==> src/rtl/pc_npc_fetch_unit.sv <==
// PC/nPC fetch pair with MIPS delay-slot semantics, stall handling and a
// one-entry redirect buffer that keeps a branch/jump seen during a stall.
module pc_npc_fetch_unit #(
  parameter int unsigned            ADDR_WIDTH  = 32,
  parameter int unsigned            INSTR_BYTES = 4,
  parameter logic [ADDR_WIDTH-1:0]  RESET_PC    = '0,
  parameter logic [ADDR_WIDTH-1:0]  EXC_VECTOR  = 'h80
) (
  input  logic                  clk,
  input  logic                  reset,
  input  logic                  stall,
  input  logic                  branch_taken,
  input  logic [ADDR_WIDTH-1:0] branch_target,
  input  logic                  jump,
  input  logic [ADDR_WIDTH-1:0] jump_target,
  input  logic                  exc_req,
  output logic [ADDR_WIDTH-1:0] pc,
  output logic [ADDR_WIDTH-1:0] npc,
  output logic [ADDR_WIDTH-1:0] pc_plus8,
  output logic                  fetch_valid,
  output logic                  redirect_pending,
  output logic                  flush_if,
  output logic                  align_err,
  output logic [1:0]            state_dbg
);

  localparam logic [ADDR_WIDTH-1:0] STEP       = ADDR_WIDTH'(INSTR_BYTES);
  localparam logic [ADDR_WIDTH-1:0] LINK_OFS   = ADDR_WIDTH'(2 * INSTR_BYTES);
  localparam logic [ADDR_WIDTH-1:0] ALIGN_MASK = ADDR_WIDTH'(INSTR_BYTES - 1);

  typedef enum logic [1:0] {
    ST_WARMUP = 2'd0,
    ST_RUN    = 2'd1,
    ST_HOLD   = 2'd2
  } state_e;

  state_e                state_q, state_d;
  logic [ADDR_WIDTH-1:0] pc_q, pc_d;
  logic [ADDR_WIDTH-1:0] npc_q, npc_d;
  logic [ADDR_WIDTH-1:0] pend_q, pend_d;
  logic                  rp_q, rp_d;
  logic                  fv_q, fv_d;
  logic                  flush_q, flush_d;
  logic                  aerr_q, aerr_d;

  logic                  redirect;
  logic                  tgt_mis;
  logic [ADDR_WIDTH-1:0] sel;

  // Misalignment is judged on the target that wins priority, not on both.
  assign redirect = jump | branch_taken;
  assign tgt_mis  = jump ? (|(jump_target & ALIGN_MASK))
                         : (|(branch_target & ALIGN_MASK));
  assign sel      = jump         ? (jump_target & ~ALIGN_MASK)
                  : branch_taken ? (branch_target & ~ALIGN_MASK)
                  : (npc_q + STEP);

  always_comb begin
    state_d = state_q;
    pc_d    = pc_q;
    npc_d   = npc_q;
    pend_d  = pend_q;
    rp_d    = rp_q;
    fv_d    = fv_q;
    flush_d = 1'b0;
    aerr_d  = 1'b0;
    if (exc_req && state_q != ST_WARMUP) begin
      // Exceptions bypass the delay slot and drop any buffered redirect.
      pc_d    = EXC_VECTOR;
      npc_d   = EXC_VECTOR + STEP;
      rp_d    = 1'b0;
      flush_d = 1'b1;
      state_d = ST_RUN;
    end else begin
      case (state_q)
        ST_WARMUP: begin
          state_d = ST_RUN;
          fv_d    = 1'b1;
        end
        ST_RUN: begin
          if (!stall) begin
            pc_d   = npc_q;
            npc_d  = sel;
            aerr_d = redirect & tgt_mis;
          end else if (redirect) begin
            pend_d  = sel;
            rp_d    = 1'b1;
            aerr_d  = tgt_mis;
            state_d = ST_HOLD;
          end
        end
        ST_HOLD: begin
          if (stall) begin
            if (redirect) begin
              pend_d = sel;
              aerr_d = tgt_mis;
            end
          end else begin
            // A fresh redirect on the release edge supersedes the buffered one.
            pc_d    = npc_q;
            npc_d   = redirect ? sel : pend_q;
            aerr_d  = redirect & tgt_mis;
            rp_d    = 1'b0;
            state_d = ST_RUN;
          end
        end
        default: state_d = ST_WARMUP;
      endcase
    end
  end

  always_ff @(posedge clk or negedge reset) begin
    if (!reset) begin
      state_q <= ST_WARMUP;
      pc_q    <= RESET_PC;
      npc_q   <= RESET_PC + STEP;
      pend_q  <= '0;
      rp_q    <= 1'b0;
      fv_q    <= 1'b0;
      flush_q <= 1'b0;
      aerr_q  <= 1'b0;
    end else begin
      state_q <= state_d;
      pc_q    <= pc_d;
      npc_q   <= npc_d;
      pend_q  <= pend_d;
      rp_q    <= rp_d;
      fv_q    <= fv_d;
      flush_q <= flush_d;
      aerr_q  <= aerr_d;
    end
  end

  assign pc               = pc_q;
  assign npc              = npc_q;
  assign pc_plus8         = pc_q + LINK_OFS;
  assign fetch_valid      = fv_q;
  assign redirect_pending = rp_q;
  assign flush_if         = flush_q;
  assign align_err        = aerr_q;
  assign state_dbg        = state_q;

endmodule

==> config.mk <==
export PLATFORM = asap7
export DESIGN_NAME = pc_npc_fetch_unit
export DESIGN_NICKNAME = d
export VERILOG_FILES = /design/src/rtl/pc_npc_fetch_unit.sv
export SDC_FILE = /design/constraint.sdc
export NUM_CORES = 1
export LEC_CHECK = 0
export ABC_AREA = 1
export BUFFER_PORTS_ARGS = -buffer_cell BUFx2_ASAP7_75t_R
export CAP_MARGIN = 30
export CORE_MARGIN = 1.2
export CORE_UTILIZATION = 50
export CORNER = BC
export CTS_CLUSTER_DIAMETER = 50
export CTS_CLUSTER_SIZE = 10
export DETAILED_ROUTE_END_ITERATION = 12
export MAX_ROUTING_LAYER = M5
export PLACE_DENSITY = 0.82
export SYNTH_ARGS = -nofsm -noshare
export SYNTH_HDL_FRONTEND = slang
export SYNTH_SLANG_ARGS = --single-unit
==> constraint.sdc <==
# times in ps, capacitances in fF
create_clock -name clk -period 310 [get_ports clk]
set_input_delay 0 -clock clk [delete_from_list [all_inputs] [get_ports clk]]
set_output_delay 0 -clock clk [all_outputs]
set_load 0.5 [all_outputs]
==> qor.txt, run 1 <==
post-route ant nets - 0
cell row count - 52
crit path max fanout - 7
Hold WC Path Type - input port to flop
Mean Syn Cell Area - 0.133 um2
top post-synthesis cells by count - DFFASRHQNx1 (102), INVx1 (102), NAND2x1 (83)
synth unique cells - 41
Req. time, crit path - 348 ps
Max-cap violations - 0
final core utilization - 67.4%
DIE AREA - 280 um2
Routed Wire Length - 2640 um
worst setup margin - 18.3 ps
crit-path cells - NOR2x2 -> NAND2x2 -> NOR2x2 -> NAND2x2 -> NOR2x2 -> NAND3x1 -> AOI21x1 -> OAI21x1 -> BUFx2 -> NOR2x1 -> BUFx2 -> OAI21x1 -> BUFx2
Hold Vio Cnt, Final - 0
status - finished, final reports clean
final slew viol count - 0
worst hold start - branch_target[1]
Worst Path Arrival - 330 ps
fmax - 3430 MHz
share of the synthesized area in the top cell type - 37.6%
Reg2Reg Capture Point - npc[24]
unrepaired setup endpoints after global routing - false
total track usage - 14.8%
core box area - 200 um2
CP max-delay cell - DFFASRHQNx1
Least-Margin Pin Slew - 146 ps
clock root buffer - BUFx4
R2R cell count - 13
crit path time final - 292 ps
Die Y - 16.7 um
share of cells above drive strength 1 - 41.9%
vias per cell - 6.59
Pre-antenna DRT Iters - 4
Yosys top cell by area - DFFASRHQNx1
CTS tree - done
Yosys reg bits - 102
reg2reg start - npc[2]
skew final - 4.36 ps
final setup vio count - 0
grt ovf - 0
worst hold endpoint - align_err
Ys Warns - 1
final net count - 1274
Die W - 16.7 um
HPWL after DPL - 1900 um
crit start category - flop
PwrDens - 12300 nW/um2
Cell Area, Synth - 103 um2
routed vias - 8659
largest net degree at the start of global routing - 47
CTS clock-pin slew for the worst setup and hold paths - 25 ps
internal power - 1.04 mW
clock latency on the worst-skew pair - 51 ps
Psw - 0.628 mW
vias in the first global route - 8166
sequential power share - 39.0%
Post-route DRC - 0
Sw Share - 37.8%
Top FF cell, synth - DFFASRHQNx1
final setup TNS - 0 ps
Setup CP Type - flop to flop
ant diodes - 0
top post-synthesis cells by area - DFFASRHQNx1 (38%), OAI21x1 (7.4%), NAND2x1 (7.1%)
R2R Setup Slk - 18 ps
Worst IR Drop VDD - 0.00454 V
first-pass GRT wire length - 4130 um
GP Congestion - 0.616
WHS Path Cells - 5
Synth async-reset ratio - 100%
clock power share - 19.0%
Area growth, synth to finish - 31.0%
Place WS - 46.0 ps
I/O pin cnt - 172
sequential fraction of the synthesis area - 37.6%
wire per inst - 2.01 um
period utilization - 94.1%
Starting Density - 51.4%
Leak - 67.7 nW
Gate power share - 42.0%
max-slew headroom at the worst pin - 54.4%
critical path's largest stage delay - 63 ps
Mapped Cells - 776
CTS max path bufs - 2
CP Capture Type - flop
CTS Sinks - 102
I/O Buffers - 171
initial drt markers - 185
H-tree Lvls - 3
CTS buffer count - 9
Design Power - 1.66 mW
state kept, by name, summed over array words and instances, names as in the netlist:
name / flops
align_err: 1
fetch_valid: 1
flush_if: 1
npc: 32
pc: 32
pend_q: 32
redirect_pending: 1
state_dbg: 2
worst max path at each step:
stage	from	to	cells past startpoint
2_1_floorplan	npc[2]	pend_q[18]	10
3_3_place_gp	state_dbg[0]	pend_q[16]	8
3_5_place_dp	state_dbg[1]	pend_q[22]	6
4_1_cts	pc[3]	pc_plus8[28]	9
5_1_grt	pc[4]	pc_plus8[28]	9
6_report	npc[2]	npc[24]	13
kinds of logic (layout without fill, tap and decap cells):
| group | Yosys count | in the layout | synth area share (%) |
|---|---|---|---|
| other | 1 | 102 | 0.0425 |
| buffers and inverters | 158 | 490 | 8.90 |
| AND/OR/NAND/NOR | 238 | 238 | 21.8 |
| flip-flops | 102 | 102 | 37.6 |
| XOR/XNOR | 32 | 32 | 5.04 |
| AO/OA/AOI/OAI | 245 | 245 | 26.6 |
routing by layer:
layer | vias to the layer above | wire length, um | global-route usage, %
M1 | 3276 | - | -
M2 | 4599 | 902 | 26.0
M3 | 676 | 1320 | 23.9
M4 | 108 | 318 | 2.45
M5 | 0 | 96 | 3.22
M6 | 0 | 0 | -
M7 | - | 0 | -
metrics by stage:
step | hold slack [ps] | cell area [um2] | cells
2_1_floorplan | -25.8 | 107 | 877
3_3_place_gp | 18.8 | 120 | 1120
3_5_place_dp | 19.1 | 120 | 1120
4_1_cts | 0.0307 | 134 | 1308
5_1_grt | 0.353 | 135 | 1313
6_report | 1.88 | 135 | 1313
power groups by stage:
stage	Sequential [mW]	Combinational, mW	Clock [mW]
3_5_place_dp	0.657	0.614	0
6_report	0.648	0.699	0.316
4_1_cts	0.647	0.693	0.316
2_1_floorplan	0.637	0.478	0
3_3_place_gp	0.658	0.606	0
5_1_grt	0.654	0.733	0.330
cell type report:
type	count	area, um2
well taps	104	3.03
multi-input cells	515	55.0
clock inverters	3	0.277
repair buffers	359	26.5
inverters	115	5.23
tie cells	102	4.46
clock buffers	13	1.63
fillers	1090	65.3
flip-flops and latches	102	38.7
worst max-delay path: cells and delay by family, from the launching register on:
family | cells | cell delay [ps]
AND/OR/NAND/NOR | 7 | 132
AO/OA/AOI/OAI | 3 | 30
buffers and inverters | 3 | 47
flip-flops | 1 | 63
cells in the final DEF (no fill, tap or decap), drive strengths merged, types with 31 or more instances in the layout:
cell,count
NOR2,72
DFFASRHQN,102
BUF,372
OAI21,65
AO22,33
AND2,36
NAND2,90
OA21,31
INV,118
XOR2,32
AO21,64
TIEHI,102
repair_timing:
item / in CTS / in global routing
hold buffers: 172 / 2
hold endpoints to repair: 102 / 2
gates resized for setup: 0 / 0
setup endpoints to repair: 0 / 1
setup buffers: 0 / 3
(Power assumes the default switching activity.)
==> run 2: changes to the inputs <==
--- a/config.mk
+++ b/config.mk
@@ -9,13 +9,13 @@
 export BUFFER_PORTS_ARGS = -buffer_cell BUFx2_ASAP7_75t_R
 export CAP_MARGIN = 30
 export CORE_MARGIN = 1.2
-export CORE_UTILIZATION = 50
+export CORE_UTILIZATION = 45
 export CORNER = BC
 export CTS_CLUSTER_DIAMETER = 50
 export CTS_CLUSTER_SIZE = 10
 export DETAILED_ROUTE_END_ITERATION = 12
 export MAX_ROUTING_LAYER = M5
-export PLACE_DENSITY = 0.82
+export PLACE_DENSITY = 0.76
 export SYNTH_ARGS = -nofsm -noshare
 export SYNTH_HDL_FRONTEND = slang
 export SYNTH_SLANG_ARGS = --single-unit
==> qor.txt, run 2 (synthesis results as in run 1) <==
GP Congestion - 0.589
H-tree Lvls - 3
clock root buffer - BUFx4
Pre-antenna DRT Iters - 4
grt ovf - 0
first-pass GRT wire length - 4080 um
initial drt markers - 133
Design Power - 1.63 mW
final net count - 1273
crit path time final - 295 ps
Worst Path Arrival - 295 ps
core box area - 224 um2
sequential power share - 39.7%
PwrDens - 12100 nW/um2
Hold WC Path Type - input port to flop
skew final - 4.25 ps
CP Capture Type - output port
Die W - 17.5 um
Psw - 0.627 mW
CTS Sinks - 102
most frequent cells in the layout - BUFx2 (349), INVx1 (102), DFFASRHQNx1 (102), TIEHIx1 (102), NAND2x1 (83)
unrepaired setup endpoints after global routing - false
max-slew headroom at the worst pin - 55.1%
final setup vio count - 0
I/O pin cnt - 172
Setup CP Type - flop to output port
I/O Buffers - 171
final setup TNS - 0 ps
Hold Vio Cnt, Final - 0
Post-route DRC - 0
hold slack - 1.31 ps
most common cell after layout, fill and taps aside - BUFx2
Req. time, crit path - 310 ps
largest net degree at the start of global routing - 41
vias per cell - 6.50
cell row count - 55
Routed Wire Length - 2630 um
clock power share - 17.6%
period utilization - 95.3%
total track usage - 13.5%
Starting Density - 46.0%
clock latency on the worst-skew pair - 51 ps
Gate power share - 42.7%
share of cells above drive strength 1 - 42.0%
fmax - 3390 MHz
routed vias - 8562
HPWL after DPL - 1900 um
CTS tree - done
CTS clock-pin slew for the worst setup and hold paths - 25 ps
Worst IR Drop VDD - 0.00480 V
Max-cap violations - 0
post-route ant nets - 0
status - finished, final reports clean
CTS max path bufs - 2
crit path max fanout - 10
crit start category - flop
final slew viol count - 0
ant diodes - 0
CTS buffer count - 9
Leak - 67.0 nW
internal power - 1.00 mW
vias in the first global route - 8139
DIE AREA - 307 um2
Die Y - 17.5 um
Sw Share - 38.4%
Least-Margin Pin Slew - 144 ps
wire per inst - 1.99 um
Area growth, synth to finish - 30.8%
==> run 2: timing repair <==
| action | 4_1_cts | 5_1_grt |
|---|---|---|
| hold endpoints to repair | 102 | 0 |
| hold buffers | 176 | 0 |
| endpoints found under the setup margin | 0 | 3 |
| gates resized for setup | 0 | 1 |
| setup buffers | 0 | 1 |
==> run 2: area by class of cell <==
| class | instances | area [um2] |
|---|---|---|
| timing repair buffer | 358 | 26.3 |
| tie | 102 | 4.46 |
| clock inverter | 4 | 0.365 |
| inverter | 115 | 5.23 |
| tap | 110 | 3.21 |
| fill | 1210 | 89.2 |
| sequential | 102 | 38.7 |
| clock buffer | 12 | 1.30 |
| multi-input combinational | 515 | 55.0 |
==> run 2: per-stage QoR <==
step	setup slack, ps	area (um2)	util (%)	instances
2_1_floorplan	86.7	107	-	877
3_3_place_gp	48.6	120	53.6	1125
3_5_place_dp	44.1	120	53.6	1125
4_1_cts	7.48	134	60.1	1317
5_1_grt	2.34	135	60.1	1318
6_report	14.7	135	60.1	1318
==> run 2: critical path, stage by stage, from the launching register on <==
cell	delay (ps)
DFFASRHQNx1	58
NOR2x2	15
AND3x2	30
AND4x2	35
NAND2x2	15
NOR2x2	22
INVx2	9
NOR3x1	13
XOR2x2	26
BUFx2	12
==> run 2: final timing paths <==
kind / start / to / cells past startpoint / slack, ps
min in group asynchronous: reset / npc[2] / 6 / 4
worst max-delay path: pc[3] / pc_plus8[28] / 9 / 15
worst max register to register: npc[2] / npc[23] / 13 / 16
worst min-delay path: branch_target[1] / align_err / 5 / 1
worst min register to register: fetch_valid / fetch_valid / 1 / 38
max in group asynchronous: reset / pc[0] / 6 / 242
==> run 2: routing by layer <==
layer  up-vias  routed length (um)  GRT usage [%]  part of all wire [%]
M1        3271                   -              -                     -
M2        4669                 945           23.3                    36
M3         520                1340           22.1                    51
M4         102                 243           2.12                   9.2
M5           0                  99           2.85                   3.8
M6           0                   0              -                     0
M7           -                   0              -                     0
==> run 2: power groups by stage <==
stage	Sequential [mW]	Clock (mW)	Combinational, mW
after floorplan	0.637	0	0.478
after global placement	0.658	0	0.608
after detailed placement	0.659	0	0.614
after CTS	0.647	0.287	0.694
after global routing	0.655	0.300	0.733
final	0.648	0.287	0.696
==> run 3: changes to the inputs <==
--- a/config.mk
+++ b/config.mk
@@ -14,6 +14,7 @@
 export CTS_CLUSTER_DIAMETER = 50
 export CTS_CLUSTER_SIZE = 10
 export DETAILED_ROUTE_END_ITERATION = 12
+export HOLD_SLACK_MARGIN = 5.0
 export MAX_ROUTING_LAYER = M5
 export PLACE_DENSITY = 0.76
 export SYNTH_ARGS = -nofsm -noshare
==> constraint.sdc (replaced) <==
# times in ps, capacitances in fF
create_clock -name clk -period 280 [get_ports clk]
set_input_delay 0 -clock clk [delete_from_list [all_inputs] [get_ports clk]]
set_output_delay 0 -clock clk [all_outputs]
set_load 0.5 [all_outputs]
==> qor.txt, run 3 (synthesis results as in run 1) <==
Max-cap violations - 0
final setup vio count - 0
Req. time, crit path - 280 ps
post-route ant nets - 0
CTS max path bufs - 2
total track usage - 13.8%
WHS Path Cells - 5
R2R cell count - 13
I/O Buffers - 171
Register Area - 38.7 um2
reg2reg start - npc[18]
CTS Sinks - 102
share of cells above drive strength 1 - 44.1%
GP Congestion - 0.618
most frequent cells in the layout - BUFx2 (377), INVx1 (102), DFFASRHQNx1 (102), TIEHIx1 (102), NAND2x1 (83)
post-route cell area - 139 um2
final net count - 1321
clock root buffer - BUFx4
Worst Path Buf+Inv - 2
wire per inst - 1.96 um
routed vias - 8910
Area growth, synth to finish - 34.8%
core box area - 224 um2
Filler cells - 1205
CTS clock-pin slew for the worst setup and hold paths - 23 ps
ant diodes - 0
first-pass GRT wire length - 4200 um
initial drt markers - 192
Die W - 17.5 um
crit start category - flop
Hold Vio Cnt, Final - 0
skew final - 3.53 ps
Pre-antenna DRT Iters - 4
Die Y - 17.5 um
Detail Route M3 WL - 1370 um
CP max-delay cell - DFFASRHQNx1
largest net degree at the start of global routing - 41
I/O pin cnt - 172
Post-route DRC - 0
DIE AREA - 307 um2
Leak - 70.7 nW
critical path's largest stage delay - 53 ps
Design Power - 1.85 mW
worst hold start - branch_taken
Setup CP Type - flop to output port
Reg2Reg Capture Point - npc[31]
H-tree Lvls - 3
vias in the first global route - 8455
M2 wire length - 957 um
Least-Margin Pin Slew - 137 ps
HPWL after DPL - 1920 um
hold slack - 7.82 ps
Starting Density - 46.0%
status - finished, final reports clean
PwrDens - 13400 nW/um2
fmax - 3680 MHz
crit path time final - 271 ps
most common cell after layout, fill and taps aside - BUFx2
CP Capture Type - output port
final setup TNS - 0 ps
Worst Path Arrival - 271 ps
cell row count - 55
WL M4 - 246 um
placed instance area - 120 um2
clock latency on the worst-skew pair - 51 ps
CTS buffer count - 9
max-slew headroom at the worst pin - 57.1%
R2R Setup Slk - 11 ps
Routed Wire Length - 2670 um
crit path from - pc[4]
grt ovf - 0
final slew viol count - 0
vias per cell - 6.52
period utilization - 96.9%
Multi-input gate area - 55.2 um2
worst hold endpoint - state_dbg[1]
crit-path cells - NOR2x2 -> AND3x4 -> AND4x2 -> NAND2x2 -> NOR2x1 -> BUFx3 -> XOR2x2 -> BUFx2
crit path max fanout - 6
Worst IR Drop VDD - 0.00539 V
unrepaired setup endpoints after global routing - true
Hold WC Path Type - input port to flop
delay-heaviest family, CP - simple AND/OR/NAND/NOR gates
CTS tree - done
## run 3: changes by cell type in the layout (fill, tap and decap cells not counted)
cell / change
BUFx3: +14
NOR2x1: +1
BUFx8: +3
INVx4: +1
BUFx2: +28
INVx5: -1
BUFx12: -1
AND3x2: -1
BUFx6f: +3
AND3x4: +1
## run 3: how the worst max path moves through the flow
| stage | cells after the start | slack (ps) | end |
|---|---|---|---|
| after floorplan | 10 | 57 | pend_q[18] |
| after global placement | 10 | 40 | npc[23] |
| after detailed placement | 10 | 36 | npc[23] |
| after CTS | 8 | 2 | pc_plus8[22] |
| after global routing | 8 | -3 | pc_plus8[22] |
| final | 8 | 9 | pc_plus8[22] |
## run 3: cell type report
| type | count | share of cell area (%) |
|---|---|---|
| flip-flops and latches | 102 | 27.9 |
| inverters | 115 | 3.77 |
| clock inverters | 4 | 0.252 |
| multi-input cells | 516 | 39.8 |
| tie cells | 102 | 3.22 |
| repair buffers | 405 | 21.7 |
| clock buffers | 12 | 1.04 |
| well taps | 110 | 2.31 |
## run 3: per-stage QoR
step           utilization, %  cells  setup slack [ps]
2_1_floorplan               -    877              56.7
3_3_place_gp             53.8   1128              40.3
3_5_place_dp             53.8   1128              36.4
4_1_cts                  61.5   1354              1.56
5_1_grt                  62.0   1366             -2.83
6_report                 62.0   1366              8.62
## run 3: report_power, final
group / internal (mW) / leakage [nW] / switching (mW)
clock network: 0.135 / 1.40 / 0.196
logic: 0.422 / 58.2 / 0.386
registers: 0.595 / 11.2 / 0.120
## run 3: timing repair
item,4_1_cts,5_1_grt
cloned,1,0
endpoints found under the hold margin,97,0
endpoints found under the setup margin,9,14
pin swaps,2,4
resized for setup,1,1
hold buffers,206,0
setup buffers,3,12
## run 3: per-layer routing
metal  vias up  part of all wire, %  GRT usage (%)
M4         103                  9.2           2.24
M2        4836                   36           23.6
M6           0                    0              -
M5           0                  3.5           2.74
M3         602                   51           22.9
M7           -                    0              -
M1        3369                    -              -
## run 3: worst register-to-register path, stage by stage (launching register included)
cell and delay, ps:
DFFASRHQNx1 59, NOR2x1 27, NAND2x1 24, NOR2x1 17
NAND2x1 20, OAI21x1 11, NAND2x1 12, OAI21x1 15
NAND3x1 12, BUFx2 15, AOI21x1 6, BUFx2 15
OAI21x1 8, BUFx2 15
